--- src/rtl/imem_dmem_arbiter.sv ---
// Shares one fixed-latency single-port SRAM between instruction fetch (IF) and data access (MEM).
// MEM wins ties until STARVE_LIMIT grants; a branch squashes the in-flight fetch result.
module imem_dmem_arbiter #(
  parameter int LATENCY      = 2,
  parameter int STARVE_LIMIT = 4
) (
  input  logic        clk,
  input  logic        rst,
  input  logic        if_req_i,
  input  logic [31:0] if_addr_i,
  input  logic        branch_taken_i,
  output logic        if_rdy_o,
  output logic [31:0] if_rdata_o,
  output logic        freeze_o,
  input  logic        mem_rd_en_i,
  input  logic        mem_wr_en_i,
  input  logic [31:0] mem_addr_i,
  input  logic [31:0] mem_wdata_i,
  output logic        mem_rdy_o,
  output logic [31:0] mem_rdata_o,
  output logic        mem_stall_o,
  output logic        sram_en_o,
  output logic        sram_we_o,
  output logic [31:0] sram_addr_o,
  output logic [31:0] sram_wdata_o,
  input  logic [31:0] sram_rdata_i
);

  localparam int CW = $clog2(LATENCY) + 1;
  localparam int SW = $clog2(STARVE_LIMIT + 1);
  localparam logic [CW-1:0] CNT_LOAD   = CW'(LATENCY - 1);
  localparam logic [SW-1:0] STREAK_MAX = SW'(STARVE_LIMIT);

  typedef enum logic [1:0] {IDLE, BUSY_IF, BUSY_MEM} state_t;

  state_t        state_q, state_d;
  logic [CW-1:0] cnt_q, cnt_d;
  logic [SW-1:0] streak_q;
  logic          squash_q;
  logic          if_rdy_q, mem_rdy_q;
  logic [31:0]   if_rdata_q, mem_rdata_q;
  logic          sram_en_q, sram_we_q;
  logic [31:0]   sram_addr_q, sram_wdata_q;

  logic mem_req, mem_v, if_v, done, done_if, done_mem, if_hit;
  logic grant_if, grant_mem;

  // A requester whose rdy pulse is showing still holds its old request; mask it.
  assign mem_req  = mem_rd_en_i | mem_wr_en_i;
  assign mem_v    = mem_req & ~mem_rdy_q;
  assign if_v     = if_req_i & ~branch_taken_i & ~if_rdy_q;
  assign done     = (state_q != IDLE) && (cnt_q == '0);
  assign done_if  = done && (state_q == BUSY_IF);
  assign done_mem = done && (state_q == BUSY_MEM);
  assign if_hit   = done_if & ~squash_q & ~branch_taken_i;

  always_comb begin
    grant_mem = 1'b0;
    grant_if  = 1'b0;
    state_d   = state_q;
    cnt_d     = cnt_q;
    case (state_q)
      IDLE: begin
        if (mem_v && ((streak_q < STREAK_MAX) || !if_req_i)) grant_mem = 1'b1;
        else if (if_v)                                        grant_if  = 1'b1;
      end
      BUSY_IF:  grant_mem = done & mem_v;
      BUSY_MEM: grant_if  = done & if_v;
      default: ;
    endcase
    if (grant_mem) begin
      state_d = BUSY_MEM;
      cnt_d   = CNT_LOAD;
    end else if (grant_if) begin
      state_d = BUSY_IF;
      cnt_d   = CNT_LOAD;
    end else if (done) begin
      state_d = IDLE;
    end else if (state_q != IDLE) begin
      cnt_d = cnt_q - 1'b1;
    end
  end

  always_ff @(posedge clk or posedge rst) begin
    if (rst) begin
      state_q <= IDLE;
      cnt_q   <= '0;
    end else begin
      state_q <= state_d;
      cnt_q   <= cnt_d;
    end
  end

  always_ff @(posedge clk or posedge rst) begin
    if (rst) begin
      streak_q     <= '0;
      squash_q     <= 1'b0;
      if_rdy_q     <= 1'b0;
      mem_rdy_q    <= 1'b0;
      if_rdata_q   <= '0;
      mem_rdata_q  <= '0;
      sram_en_q    <= 1'b0;
      sram_we_q    <= 1'b0;
      sram_addr_q  <= '0;
      sram_wdata_q <= '0;
    end else begin
      if_rdy_q  <= if_hit;
      mem_rdy_q <= done_mem;
      if (if_hit)                 if_rdata_q  <= sram_rdata_i;
      if (done_mem && !sram_we_q) mem_rdata_q <= sram_rdata_i;

      if (done_if)                                         squash_q <= 1'b0;
      else if ((state_q == BUSY_IF) && branch_taken_i)     squash_q <= 1'b1;

      if (!if_req_i || grant_if)                           streak_q <= '0;
      else if (grant_mem && (streak_q < STREAK_MAX))       streak_q <= streak_q + 1'b1;

      sram_en_q <= (state_d != IDLE);
      if (grant_mem) begin
        sram_addr_q  <= mem_addr_i;
        sram_we_q    <= mem_wr_en_i;
        sram_wdata_q <= mem_wdata_i;
      end else if (grant_if) begin
        sram_addr_q <= if_addr_i;
        sram_we_q   <= 1'b0;
      end else if (state_d == IDLE) begin
        sram_we_q <= 1'b0;
      end
    end
  end

  assign if_rdy_o     = if_rdy_q;
  assign if_rdata_o   = if_rdata_q;
  assign mem_rdy_o    = mem_rdy_q;
  assign mem_rdata_o  = mem_rdata_q;
  assign sram_en_o    = sram_en_q;
  assign sram_we_o    = sram_we_q;
  assign sram_addr_o  = sram_addr_q;
  assign sram_wdata_o = sram_wdata_q;
  assign freeze_o     = if_req_i & ~if_rdy_q;
  assign mem_stall_o  = mem_req & ~mem_rdy_q;

endmodule

--- config.mk ---
export PLATFORM = ihp-sg13g2
export DESIGN_NAME = imem_dmem_arbiter
export DESIGN_NICKNAME = d
export VERILOG_FILES = /design/src/rtl/imem_dmem_arbiter.sv
export SDC_FILE = /design/constraint.sdc
export NUM_CORES = 1
export LEC_CHECK = 0
export ABC_CLOCK_PERIOD_IN_PS = 5450
export BUFFER_PORTS_ARGS = -buffer_cell sg13g2_buf_2
export CAP_MARGIN = 40
export CORE_MARGIN = 25
export CORE_UTILIZATION = 30
export DETAILED_ROUTE_END_ITERATION = 8
export SLEW_MARGIN = 20
export SYNTH_ARGS = -nofsm -noshare
export SYNTH_HDL_FRONTEND = slang
export SYNTH_SLANG_ARGS = --single-unit
--- constraint.sdc ---
create_clock -name clk -period 5.45 [get_ports clk]
set_clock_uncertainty 0.1 [all_clocks]
set_input_delay 0.545 -clock clk [delete_from_list [all_inputs] [get_ports clk]]
set_output_delay 0.545 -clock clk [all_outputs]
set_load 0.01 [all_outputs]
# After elaboration in Yosys (flattened, before gate mapping)
# Index checks and enable logic that the tools add are counted.
[op_classes]
n_reduce_logical = 22
magnitude_cmp = 1
addsub = 2
n_bitwise = 13
mux = 21
eq_ne = 3
[ops]
columns = ["operator", "n"]
rows = [
  ["2-to-1 mux 32 bit", 2],
  ["2-to-1 mux 2 bit", 7],
  ["nonzero test 2 bit", 5],
  ["bitwise AND 1 bit", 8],
  ["2-to-1 mux 1 bit", 8],
  ["logical AND 1 bit", 7],
  ["zero test 2 bit", 3],
  ["2-to-1 mux 3 bit", 2],
  ["nonzero test 3 bit", 2],
  ["inverter 1 bit", 4],
  ["one-hot mux 1 bit (2 select lines)", 2],
  ["adder 3 x 1 -> 3 bit (second input constant)", 1],
  ["less-than comparator 3 bit (second input constant)", 1],
  ["inequality test 3 x 1 -> 1 bit (second input constant)", 1],
  ["== test 2 x 1 -> 1 bit (second input constant)", 1],
  ["== test 2 bit (second input constant)", 1],
  ["zero test 1 bit", 2],
  ["logical OR 1 bit", 2],
  ["AND reduction 2 bit", 1],
  ["subtractor 2 x 1 -> 2 bit (second input constant)", 1],
  ["bitwise OR 1 bit", 1],
]
[totals]
ff_bits = 140
output_inout_bits = 134
in_bits = 134
elab_cells = 74

# Logic depth before layout (Yosys ltp)
[logic_depth]
ltp_word = 12
depth_mapped = 8
depth_no_buf = 5

# Worst setup path after synthesis
# OpenSTA, ideal clock, no wires.
[synth_timing]
kind = "input -> register"
startpoint = "input mem_wr_en_i"
endpoint = "register sram_addr_q[0], in the netlist sram_addr_o[0]"
path_stages = 8
n_path_buf = 3
setup_slack_ns = 3.812
arrival_ns = 1.417
required_time_ns = 5.228
cell_sequence = "or2_1 > buf_8 > nor2b_2 > a21o_2 > a22oi_1 > buf_8 > buf_16 > mux2_1"
[synth_via]
elab_chain_cells = 6
word_cells_on_any_way = 10
[synth_lines]
columns = ["item", "line", "source"]
rows = [
  ["from (decl)", "16", "input logic mem_wr_en_i,"],
  ["bitwise OR 1 bit (*)", "49", "assign mem_req = mem_rd_en_i | mem_wr_en_i;"],
  ["bitwise AND 1 bit (*)", "n/a", ""],
  ["via mem_stall_o", "21", "output logic mem_stall_o,"],
  ["logical AND 1 bit", "64", "if (mem_v && ((streak_q < STREAK_MAX) || !if_req_i)) grant_mem = 1'b1;"],
  ["2-to-1 mux 1 bit", "64", ""],
  ["one-hot mux 1 bit (2 select lines)", "62", "case (state_q)"],
  ["2-to-1 mux 32 bit / nonzero test 2 bit (equally long branches)", "n/a", ""],
  ["to (signal assigned)", "120", "sram_addr_q <= mem_addr_i;"],
  ["to (signal assigned)", "124", "sram_addr_q <= if_addr_i;"],
  ["to (decl)", "43", "logic [31:0] sram_addr_q, sram_wdata_q;"],
]
# The timed path passes the listed nets; every way through them passes the cells marked *.
# A chain may end at the register's enable or synchronous reset.

# Final worst setup path
[layout_timing]
startpoint = "register cnt_q[0]"
endpoint = "register mem_rdata_q[12], in the netlist mem_rdata_o[12]"
[layout_via]
elab_chain_cells = 4
[layout_lines]
columns = ["item", "line", "source"]
rows = [
  ["from (decl)", "37", "logic [CW-1:0] cnt_q, cnt_d;"],
  ["from (signal assigned)", "90", "cnt_q <= cnt_d;"],
  ["zero test 2 bit", "52", "assign done = (state_q != IDLE) && (cnt_q == '0);"],
  ["logical AND 1 bit", "52", ""],
  ["logical AND 1 bit", "54", "assign done_mem = done && (state_q == BUSY_MEM);"],
  ["via done_mem", "45", "logic mem_req, mem_v, if_v, done, done_if, done_mem, if_hit;"],
  ["logical AND 1 bit", "110", "if (done_mem && !sram_we_q) mem_rdata_q <= sram_rdata_i;"],
  ["to (signal assigned)", "110", ""],
  ["to (decl)", "41", "logic [31:0] if_rdata_q, mem_rdata_q;"],
]
# The timed path passes the listed nets, and every way through them passes these cells.

==> impl_metrics.toml <==
[cells_and_area]
finish.cell_count_without_fillers = 731
n_fill_cell = 2040
final_cell_mix = "sg13g2_buf_2 (267), sg13g2_mux2_1 (159), sg13g2_dfrbpq_1 (140), sg13g2_buf_1 (44), sg13g2_buf_8 (33)"
mostFrequentLayoutCell = "sg13g2_buf_2"
drive_above_1_share_pct = 43.78
sequential_cell_area_sq_um = 6858
utilization_pct = 41.78
syn_to_final_growth_pct = 35.82
num_antenna_cells = 0
final_nets = 855
multi_input_combinational_cell_area_sq_um = 3375

[sta]
worstMarginPinSlew_ps = 446.5
slew_headroom_pct = 82.19
grt_setup_unrepaired = "false"
drv_fanout = 1
post-route-min-period_ps = 2026
postLayoutSetupSlackWorst_ps = 3424
report.final.setup_viol = 0
timing.setup.tns_ps = 0
layout_worst_path_cycle_share_pct = 37.17
fmaxAchievable_mhz = 493.6
hold_viol_final = 0
timing.final.max_slew_violations = 0

[placement]
io_buffers = 267
placedCellCount = 670
dp_hpwl_um = 20840
place_congestion = 0.6061
dpl_worst_slack_ps = 3077

[grt]
grt.overflow.total = 0
grt_start_max_net_pins = 17
grt_pass1_wl_um = 36680
gr-usage-all-layers_pct = 5.837
via_count_of_the_first_global_routing_pass = 4567
antenna_found_initial = 0

[floorplan]
rows = 49
ioPinCount = 268
tapcell.inserted = 0
die_footprint_sq_um = 57260
coreArea_sq_um = 34940
start_util_pct = 30.76
floorplan.die.height_um = 239.3
die-width_um = 239.3

[setup_path]
worst_setup_path_endpoint = "mem_rdata_o[12]"
number_of_cells_on_the_critical_path = 7
worstSetupPathType = "reg -> reg"
timing.critical_path.to_type = "register"
cp.required_ps = 5600
crit_path_top_delay_cell = "sg13g2_nor2b_1"
worst_r2r_endpoint = "mem_rdata_o[12]"
ff2ff_path_depth = 7
timing.critical_path.from_type = "register"
crit_path_max_incr_delay_ps = 310
rrSetupSlack_ps = 3420
regToRegStartpoint = "cnt_q[0]"
cpMostUsedCell = "sg13g2_buf_1"
cp_data_arrival_time_ps = 2170
kind_of_cell_adding_the_most_delay_to_the_critical_path = "buffers and inverters"
cp_cell_sequence = "or2_1 > nor3_1 > nor2b_1 > buf_1 > buf_1 > buf_1 > mux2_1"
critical_path_peak_fanout = 8
crit_buf_inv = 3
crit_startpoint = "cnt_q[0]"

[pwr]
power_switching_share_pct = 22.65
clock_power_share_pct = 25.6
power_switching_mw = 1.102
pwr-share-seq_pct = 46.5
irDropWorstVdd_v = 0.002155
power_report.internal_total_mw = 3.760
power_density_nw_per_um2 = 333.1
post-layout-total-power_mw = 4.863
pwr-share-comb_pct = 28.0
leakage_nw = 1399

[synthesis]
yosysWarnings = 1
synth_simple_gate_area_share_pct = 2.684
yosysSeqAreaShare_pct = 63.81
average_instance_area_after_synthesis_sq_um = 28.21
synth.top_cell.area_share_pct = 63.81
synth.cell_area_sq_um = 10750
cell_types_with_the_largest_area_share_after_synthesis = "sg13g2_dfrbpq_1 (64%), sg13g2_mux2_1 (27%), sg13g2_buf_4 (1.6%)"
largest_area_contributor_in_the_synthesized_netlist = "sg13g2_dfrbpq_1"
synth_mux_area_share_pct = 27.21
postSynth.topFlopCell = "sg13g2_dfrbpq_1"
netlist_instances = 381
synth-compound-area-share_pct = 1.232
largest_family_of_logic_cells_by_synthesized_area = "multiplexers"
synth_fp_nets = 515
yosysUniqueCellTypes = 26
synth-xor-area-share_pct = 0.2701
synth.ff_latch_count = 140

[detailed_routing]
dr_wl_metal4_um = 61
routedWlPerCell_um = 35.08
num_vias = 4013
first_pass_iters = 6
dr_wl_metal3_um = 12630
dr.first_iter.drc_count = 153
antenna_left = 0
wirelength_routed_um = 25640
detail_route.wirelength.metal2_um = 12950
via_per_inst = 5.490
drc = 0

[clock_tree]
cts-resized-gates = 0
h_tree_levels = 5
worstSkewPairLatency_ps = 360
post_cts.repair.setup_buffers = 0
tritoncts = "built"
root_buffer = "sg13g2_buf_8"
cts.path.max_buffers = 3
cts.reportedPaths.clkPinSlew_ps = 30
cts_sinks = 140
postCtsHoldBufs = 0
cts_made_buffers = 49

[job]
timing.max_cap.violations = 0

[hold_path]
hold_path_class = "reg -> reg"

[outcome]
outcome = "finished, violations left"
failed_checks = "max-fanout violations"
## area by class of cell
cell class	count	area share, %
clock inverter	12	0.4474
inverter	10	0.3729
sequential	140	46.98
multi-input combinational	209	23.12
timing repair buffer	311	18.78
clock buffer	49	10.30
## per-stage QoR
stage | cell area (sq um) | hold slack (ps)
floorplan | 10750 | 161.3
global placement | 13030 | 173.9
detailed placement | 13030 | 181.2
CTS | 14600 | 189.7
global route | 14600 | 208.2
finish | 14600 | 184.4
## cell usage after synthesis (2+ instances only)
cell,count
sg13g2_a21o_1,2
sg13g2_a21oi_1,4
sg13g2_buf_16,3
sg13g2_buf_4,12
sg13g2_buf_8,6
sg13g2_dfrbpq_1,140
sg13g2_inv_1,10
sg13g2_mux2_1,159
sg13g2_mux2_2,2
sg13g2_nand2_1,4
sg13g2_nand2b_1,2
sg13g2_nand3_1,2
sg13g2_nand3b_1,2
sg13g2_nand4_1,2
sg13g2_nor2_1,11
sg13g2_nor2b_1,2
sg13g2_nor3_1,3
sg13g2_o21ai_1,5
sg13g2_or2_1,2
sg13g2_xnor2_1,2
## kinds of logic (layout without fill, tap and decap cells)
| family | count (synthesis) | in the layout |
|---|---|---|
| compound gates | 13 | 13 |
| xor+xnor | 2 | 2 |
| buf+inv | 32 | 382 |
| flops | 140 | 140 |
| mux | 161 | 161 |
| simple gates | 33 | 33 |
## metal layers
layer   track usage, %  part of all wire (%)
Metal5               0                     0
Metal4               0                  0.24
Metal3           10.36                    49
Metal2           13.24                    51
## registers in the layout (all words and copies together), names as in the netlist
register / cells
mem_rdata_o: 32
mem_rdy_o: 1
sram_en_o: 1
squash_q: 1
streak_q: 3
state_q: 2
cnt_q: 2
sram_addr_o: 32
if_rdy_o: 1
if_rdata_o: 32
sram_wdata_o: 32
sram_we_o: 1
## worst min-delay path by stage
stage,depth (start not counted),startpoint,to,slack [ps]
2_1_floorplan,2,squash_q,squash_q,160
3_5_place_dp,2,squash_q,squash_q,180
6_report,2,squash_q,squash_q,180
5_1_grt,2,cnt_q[1],cnt_q[1],210
4_1_cts,2,squash_q,squash_q,190
3_3_place_gp,2,squash_q,squash_q,170
## power by group through the flow
stage	combinational (mW)	sequential [mW]	clock, mW
after floorplan	0.835	2.35	0
after global placement	1.37	2.27	0
after detailed placement	1.38	2.27	0
after CTS	1.38	2.27	1.27
after global routing	1.46	2.31	1.32
final	1.36	2.26	1.24
## worst register-to-register path, stage by stage (launching register included)
cell and delay [ps]:
sg13g2_dfrbpq_1 200, sg13g2_or2_1 160, sg13g2_nor3_1 100, sg13g2_nor2b_1 310, sg13g2_buf_1 290, sg13g2_buf_1 260
sg13g2_buf_1 280, sg13g2_mux2_1 220
No activity file was read; power rests on OpenSTA's default activity.
